<file path="src/rtl/cosine_controller.sv">
// -----------------------------------------------------------------------------
// cosine_controller
//
// Control FSM sitting directly upstream of the cosine/distance datapath.
// Drives the datapath's encoded state bus, sequences the series evaluation
// from the datapath's stop/done flags, debounces the object-detect sensor,
// guards the series loop with a watchdog, and hands the finished distance
// to the consumer through a valid/ack handshake.
//
// State encoding (also the value driven on `state`):
//   0 StandBy, 1 Alert, 2 StartCalc, 3 Accumulate, 4 CalcDist,
//   5 Report, 7 Fault. Code 6 is unused and recovers to StandBy.
//
// Parameters:
//   ALERT_CYCLES  consecutive detect-high Alert cycles before a calculation
//                 starts (1..255)
//   TIMEOUT       maximum Accumulate cycles without stop before faulting
//                 (1..255)
//
// Ports:
//   clk           system clock, rising edge
//   rst           synchronous active-high reset
//   detect        object-present sensor flag
//   stop          datapath flag: series term count reached
//   done          datapath flag: distance register loaded
//   ack           consumer has taken the result or the fault
//   state[2:0]    encoded state to the datapath (straight from the register)
//   busy          high in StartCalc, Accumulate, CalcDist and Report
//   result_valid  distance on the datapath output is valid
//   fault         watchdog expired
//
// Optional build macro: COSINE_CTRL_RETRIGGER_EN
//   When defined, an ack accepted in Report while detect is high moves
//   straight to Alert instead of StandBy, saving a cycle on back-to-back
//   targets. Fault always returns to StandBy.
// -----------------------------------------------------------------------------
module cosine_controller #(
  parameter int ALERT_CYCLES = 4,
  parameter int TIMEOUT      = 16
) (
  input  logic       clk,
  input  logic       rst,
  input  logic       detect,
  input  logic       stop,
  input  logic       done,
  input  logic       ack,
  output logic [2:0] state,
  output logic       busy,
  output logic       result_valid,
  output logic       fault
);

  typedef enum logic [2:0] {
    ST_STANDBY = 3'd0,
    ST_ALERT   = 3'd1,
    ST_START   = 3'd2,
    ST_ACCUM   = 3'd3,
    ST_CALC    = 3'd4,
    ST_REPORT  = 3'd5,
    ST_UNUSED  = 3'd6,
    ST_FAULT   = 3'd7
  } state_e;

  // Terminal counts for the shared counter; it starts at 0 on entry, so the
  // last allowed cycle sees count == N-1.
  localparam logic [7:0] ALERT_LAST   = 8'(ALERT_CYCLES - 1);
  localparam logic [7:0] TIMEOUT_LAST = 8'(TIMEOUT - 1);

  state_e     state_q, state_d;
  logic [7:0] cnt_q, cnt_d;
  logic       cnt_inc;
  logic       busy_q, busy_d;
  logic       fault_q, fault_d;
  logic       accept;

  // result_valid qualifies the registered Report state with the live done
  // flag, so the consumer sees valid in the same cycle the distance lands.
  assign result_valid = (state_q == ST_REPORT) && done;
  assign accept       = result_valid && ack;

  // ---------------------------------------------------------------------------
  // Next-state, shared counter and output decode
  // ---------------------------------------------------------------------------
  always_comb begin
    state_d = state_q;
    cnt_inc = 1'b0;

    case (state_q)
      ST_STANDBY: begin
        if (detect) state_d = ST_ALERT;
      end

      ST_ALERT: begin
        if (!detect)                 state_d = ST_STANDBY;
        else if (cnt_q == ALERT_LAST) state_d = ST_START;
        else                         cnt_inc = 1'b1;
      end

      ST_START: begin
        state_d = ST_ACCUM;
      end

      // stop is tested first so it wins over a simultaneous timeout.
      ST_ACCUM: begin
        if (stop)                       state_d = ST_CALC;
        else if (cnt_q == TIMEOUT_LAST) state_d = ST_FAULT;
        else                            cnt_inc = 1'b1;
      end

      ST_CALC: begin
        state_d = ST_REPORT;
      end

      // ack is only honoured while the result is actually valid.
      ST_REPORT: begin
        if (accept) begin
`ifdef COSINE_CTRL_RETRIGGER_EN
          state_d = detect ? ST_ALERT : ST_STANDBY;
`else
          state_d = ST_STANDBY;
`endif
        end
      end

      ST_FAULT: begin
        if (ack) state_d = ST_STANDBY;
      end

      default: begin
        state_d = ST_STANDBY;
      end
    endcase

    // One counter serves both the Alert debounce and the Accumulate
    // watchdog; any state change restarts it from zero.
    if (state_d != state_q) cnt_d = 8'd0;
    else if (cnt_inc)       cnt_d = cnt_q + 8'd1;
    else                    cnt_d = cnt_q;

    // Flag outputs are decoded from the next state so the registered copies
    // line up with the state register.
    busy_d  = (state_d == ST_START) || (state_d == ST_ACCUM) ||
              (state_d == ST_CALC)  || (state_d == ST_REPORT);
    fault_d = (state_d == ST_FAULT);
  end

  // ---------------------------------------------------------------------------
  // State and output registers
  // ---------------------------------------------------------------------------
  always_ff @(posedge clk) begin
    if (rst) begin
      state_q <= ST_STANDBY;
      cnt_q   <= 8'd0;
      busy_q  <= 1'b0;
      fault_q <= 1'b0;
    end else begin
      state_q <= state_d;
      cnt_q   <= cnt_d;
      busy_q  <= busy_d;
      fault_q <= fault_d;
    end
  end

  assign state = state_q;
  assign busy  = busy_q;
  assign fault = fault_q;

endmodule

</file>
<file path="config.mk">
export PLATFORM = ihp-sg13g2
export DESIGN_NAME = cosine_controller
export DESIGN_NICKNAME = d
export VERILOG_FILES = /design/src/rtl/cosine_controller.sv
export SDC_FILE = /design/constraint.sdc
export NUM_CORES = 1
export LEC_CHECK = 0
export ABC_AREA = 1
export BUFFER_PORTS_ARGS = -buffer_cell sg13g2_buf_2
export CAP_MARGIN = 30
export CORE_AREA = 35 35 98 101
export CTS_CLUSTER_DIAMETER = 200
export DETAILED_ROUTE_END_ITERATION = 10
export DIE_AREA = 0 0 133 136
export GPL_ROUTABILITY_DRIVEN = 1
export SLEW_MARGIN = 20
export SYNTH_ARGS = -nofsm -noshare
export SYNTH_HDL_FRONTEND = slang
export SYNTH_SLANG_ARGS = --single-unit
</file>
<file path="constraint.sdc">
create_clock -name clk -period 1.4 [get_ports clk]
set_input_delay 0.21 -clock clk [delete_from_list [all_inputs] [get_ports clk]]
set_output_delay 0.21 -clock clk [all_outputs]
set_load 0.05 [all_outputs]
</file>
==> reports/metrics.cfg, run 1 <==
[synth]
yosys-top-cells-count = nor2_1 (23), nand2_1 (21), dfrbpq_1 (13), nor3_1 (13), inv_1 (12)
synth_most_common_cell = nor2_1
synth_top_area_cell = dfrbpq_1
yosysWarnings = 1
synth_cell_types = 22
synth_top_cell_area_share_pct = 37.5
synthCells = 133
synth.area.top_cells = dfrbpq_1 (38%), nor2_1 (9.8%), nand2_1 (9.0%)
ys_ff_latch = 13
ys.flop_type = dfrbpq_1
synthesis.area_um2 = 1700
ys_seq_area_share_pct = 37.5
avgSynthCellArea_um2 = 12.8

[global_route]
grt_pass1_wl_mm = 4.62
grt_max_degree = 9
grt_pass1_vias = 849
grt-ovfl-total = 0
grt_usage_pct = 2.25
grt_antenna_before_repair = 0

[floorplanning]
die_x_um = 133
row_count = 16
coreArea_um2 = 3800
initial_core_util_pct = 44.7
die_y_um = 136
n_tap_cell = 0
ios = 12
dieArea_um2 = 18100

[clock_network]
cts_resized = 0
cts_setup_buffers = 0
worstSkewPairLatency_ns = 0.17
htreeDepth = 1
clkTransAtPathRegs_ns = 0.08
root_buffer = buf_2
clock_path_buffers = 2
cts_sinks = 13
ctsHoldBuffers = 0
cts_buffers = 3
cts_tree = built

[sta]
tightest_slew_ns = 0.171
period_needed_ns = 1.22
period_share_pct = 87.3
rsz0062_at_grt = no
setup_violations = 0
fin_skew_ns = 0.00643
fin_setup_tns_ns = 0
drv_fanout = 0
relSlewSlack_pct = 93.2
hold_viol_final = 0
slew_violations = 0
fmax_mhz = 818

[placed_design]
gp_congestion = 0.453
dp.final_hpwl_mm = 2.32
placed_cells = 156
port_buffers = 11

[worst_setup_path]
worst_ep_arrival_time_ns = 1.26
path_class = flip-flop to flip-flop
crit_fanout = 8
crit_path_start_kind = flip-flop
cp.required_ns = 1.44
end_kind = flip-flop

[routing]
avgViaCountPerCell = 5.14
first_pass_iters = 4
wl_metal4_um = 54
drt-wirelength-per-cell_um = 17.6
drc = 0
routed_wl_mm = 2.82
top_layer = Metal4
metal3_length_mm = 1.11
num_vias = 823
ant_nets = 0
wl_metal2_mm = 1.66
drt-initial-drc-count = 37

[finish]
final-seq-area_um2 = 637
antennaDiodeCount = 0
drive_gt1_share_pct = 23.1
final_cells = 160
fin_util_pct = 50.4
fin_nets = 167
syn_to_final_growth_pct = 12.8
fillerInstances = 228
multi_input_area_um2 = 943

[power_and_ir_drop]
vdd_ir_drop_max_uv = 4400
p_leak_uw = 0.125
power.density_nw_per_um2 = 351

[worst_hold_path]
hold_path.class = input port to flip-flop

[run]
max_cap_viol_count = 0

[outcome]
outcome = completed

==> metal layers <==
metal / vias to the layer above / track usage (%)
Metal1: 466 / -
Metal2: 348 / 5.78
Metal3: 9 / 3.48
Metal4: 0 / 0
Metal5: - / 0
==> where the power goes <==
group	switching (µW)	internal, µW
registers	3.10	500
logic	31.2	14.3
clock network	78.7	45.4
==> worst max-delay path, cell delays in order (launching register included) <==
cell and delay (ns):
dfrbpq_1 0.24, nand2_2 0.11, nor2_2 0.16, inv_2 0.05, nor2_2 0.08, nor2b_2 0.08, nor2_2 0.16, xor2_1 0.10
nor3_1 0.11
==> metrics by stage <==
step                      total power, µW  hold slack (ns)  area, µm²  worst slack (ns)
after global placement                559            0.369       1880             0.222
after global routing                  693            0.162       1920            0.0500
after detailed placement              560            0.367       1880             0.201
after floorplan                       546            0.263       1790             0.233
final                                 672            0.173       1920             0.177
after CTS                             681            0.164       1920             0.156
==> final cells by class <==
| class | count | area share [%] |
|---|---|---|
| Timing Repair Buffer | 12 | 5.59 |
| Clock buffer | 3 | 1.42 |
| Tie cell | 13 | 4.92 |
| Sequential cell | 13 | 33.2 |
| Clock inverter | 1 | 0.284 |
| Inverter | 16 | 5.30 |
| Multi-Input combinational cell | 102 | 49.2 |
==> registers in the layout, summed over array words and instances, names as in the netlist <==
| name | cells |
|---|---|
| cnt_q | 8 |
| busy | 1 |
| fault | 1 |
| state | 3 |
==> cell usage in the layout (no fill, tap or decap), types with 2 or more instances in the layout <==
| cell type | count |
|---|---|
| inv_2 | 2 |
| nor2b_1 | 2 |
| inv_1 | 13 |
| nand3_1 | 7 |
| xnor2_1 | 7 |
| nor2b_2 | 3 |
| nor2_2 | 7 |
| nand2_1 | 21 |
| a21oi_1 | 2 |
| o21ai_1 | 4 |
| and2_1 | 2 |
| nor2_1 | 23 |
| nand2_2 | 6 |
| nor3_2 | 2 |
| tiehi | 13 |
| dfrbpq_1 | 13 |
| inv_4 | 2 |
| nor3_1 | 13 |
| buf_2 | 14 |
==> cells by family after synthesis <==
kind of cell | after synthesis | synth area share [%]
and+or+nand+nor | 87 | 44.7
buffers and inverters | 17 | 6.52
DFF | 13 | 37.5
xor gates and xnor gates | 8 | 6.84
AOI/OAI and AO/OA | 7 | 4.06
other | 1 | 0.427
==> final timing paths <==
kind                                 to                   from  cells after the start  slack (ns)
hold / removal         fault$_SDFF_PP0_                    rst                      2        0.17
setup reg to reg  cnt_q[0]$_SDFFE_PP0P_  cnt_q[0]$_SDFFE_PP0P_                      8        0.18
setup / recovery  cnt_q[0]$_SDFFE_PP0P_  cnt_q[0]$_SDFFE_PP0P_                      8        0.18
hold reg to reg   cnt_q[0]$_SDFFE_PP0P_  cnt_q[0]$_SDFFE_PP0P_                      2        0.40
(Power assumes the default switching activity.)
==> inputs of run 2 (changes only) <==
--- a/config.mk
+++ b/config.mk
@@ -15,2 +15,3 @@
 export GPL_ROUTABILITY_DRIVEN = 1
+export SKIP_LAST_GASP = 1
 export SLEW_MARGIN = 20
--- a/constraint.sdc
+++ b/constraint.sdc
@@ -3,2 +3,2 @@
 set_output_delay 0.21 -clock clk [all_outputs]
-set_load 0.05 [all_outputs]
+set_load 0.1 [all_outputs]
==> reports/metrics.cfg, run 2 (synthesis gave the netlist of run 1 again) <==
[clock_network]
cts_sinks = 13  ; unchanged
cts_tree = built
clkTransAtPathRegs_ns = 0.08  ; about the same
clock_path_buffers = 2  ; unchanged
htreeDepth = 1  ; unchanged
cts_resized = 0  ; unchanged
root_buffer = buf_2
worstSkewPairLatency_ns = 0.17  ; about the same
cts_buffers = 3  ; unchanged
cts_setup_buffers = 0  ; unchanged
ctsHoldBuffers = 0  ; unchanged

[routing]
drt-initial-drc-count = 32  ; -14%
drt-wirelength-per-cell_um = 18.4  ; +4.2%
avgViaCountPerCell = 5.17  ; +0.49%
routed_wl_mm = 2.94  ; +4.2%
drc = 0  ; unchanged
ant_nets = 0  ; unchanged
first_pass_iters = 4  ; unchanged
num_vias = 827  ; +0.49%

[floorplanning]
row_count = 16  ; unchanged
n_tap_cell = 0  ; unchanged
dieArea_um2 = 18100  ; unchanged
die_y_um = 136  ; unchanged
die_x_um = 133  ; unchanged
ios = 12  ; unchanged
initial_core_util_pct = 44.7  ; unchanged
coreArea_um2 = 3800  ; unchanged

[sta]
timing.hold.ws_ns = 0.175  ; +0.00131 ns
period_share_pct = 87.9  ; +0.59 points
period_needed_ns = 1.23  ; +0.00829 ns
fin_setup_tns_ns = 0  ; unchanged
slew_violations = 0  ; unchanged
fin_skew_ns = 0.00171  ; -0.00471 ns
hold_viol_final = 0  ; unchanged
tightest_slew_ns = 0.227  ; +0.0565 ns
fmax_mhz = 812  ; -0.67%
relSlewSlack_pct = 90.9  ; -2.3 points
rsz0062_at_grt = no
drv_fanout = 0  ; unchanged
setup_violations = 0  ; unchanged

[global_route]
grt_antenna_before_repair = 0  ; unchanged
grt_usage_pct = 2.39  ; +0.14 points
grt_pass1_wl_mm = 4.89  ; +5.8%
grt_pass1_vias = 845  ; -0.47%
grt-ovfl-total = 0  ; unchanged
grt_max_degree = 9  ; unchanged

[worst_setup_path]
r2r_cells = 8  ; unchanged
crit_fanout = 8  ; unchanged
r2r-end = cnt_q[0]$_SDFFE_PP0P_
crit_start = cnt_q[0]$_SDFFE_PP0P_
cp.required_ns = 1.44  ; about the same
worst_ep_arrival_time_ns = 1.27  ; about the same
crit_end = cnt_q[0]$_SDFFE_PP0P_
path_class = flip-flop to flip-flop
crit_path_start_kind = flip-flop
end_kind = flip-flop
regToRegSetupSlack_ns = 0.17  ; about the same
worstReg2RegStart = cnt_q[0]$_SDFFE_PP0P_

[power_and_ir_drop]
power.density_nw_per_um2 = 351  ; +0.11%
vdd_ir_drop_max_uv = 4620  ; +5.0%
p_total_uw = 674  ; +0.30%
p_leak_uw = 0.124  ; -0.88%

[finish]
fin_nets = 167  ; unchanged
syn_to_final_growth_pct = 13.0
regMostFlops = cnt_q
final_cells = 160  ; unchanged
final_cell_mix = nor2_1 (23), nand2_1 (21), buf_2 (14)
antennaDiodeCount = 0  ; unchanged
final_common_cell = nor2_1
largest_reg_flops = 8  ; unchanged
drive_gt1_share_pct = 23.8  ; +0.62 points

[placed_design]
dp.final_hpwl_mm = 2.39  ; +3.1%
port_buffers = 11  ; unchanged
placed_cells = 156  ; unchanged
gp_congestion = 0.453  ; unchanged

[worst_hold_path]
holdPathStages = 2  ; unchanged
hold_path.class = input port to flip-flop

[outcome]
outcome = completed

[run]
max_cap_viol_count = 0  ; unchanged

## run 2: how the worst min path moves through the flow
stage               slack, ns  from             endpoint
floorplan                0.26   rst  state[0]$_SDFF_PP0_
CTS                      0.17   rst  state[0]$_SDFF_PP0_
detailed placement       0.37   rst  state[0]$_SDFF_PP0_
global placement         0.36   rst  state[0]$_SDFF_PP0_
finish                   0.17   rst  state[0]$_SDFF_PP0_
global route             0.17   rst  state[2]$_SDFF_PP0_
## run 2: routing by layer
metal,vias to the layer above,wire [µm],GRT usage (%)
Metal1,464,-,-
Metal2,351,1770,6.44
Metal3,12,1120,3.46
Metal4,0,59,0
Metal5,-,0,0
## run 2: critical path: stages, from the launching register on
cell	delay, ns
dfrbpq_1	0.23
nand2_2	0.11
nor2_2	0.17
inv_2	0.05
nor2_2	0.07
nor2b_2	0.08
nor2_2	0.16
xor2_1	0.10
nor3_1	0.11
## run 2: final cells by class
type / count / area (µm²)
Fill cell: 234 / 1880
Timing Repair Buffer: 12 / 107
Sequential cell: 13 / 637
Clock buffer: 3 / 27.2
Inverter: 16 / 102
Tie cell: 13 / 94.3
Multi-Input combinational cell: 102 / 947
Clock inverter: 1 / 5.44
## run 2: metrics by stage
stage	instance area (µm²)	worst slack [ns]	util, %
4_1_cts	1920	0.178	50.5
3_3_place_gp	1890	0.215	49.6
3_5_place_dp	1890	0.218	49.6
6_report	1920	0.169	50.5
2_1_floorplan	1790	0.0538	-
5_1_grt	1920	0.0425	50.5
## run 2: where the power goes
group	internal, µW	switching, µW	total, µW
combinational	14.8	35.6	50.4
clock	45.3	75.6	121
sequential	500	2.95	503
total	560	114	674
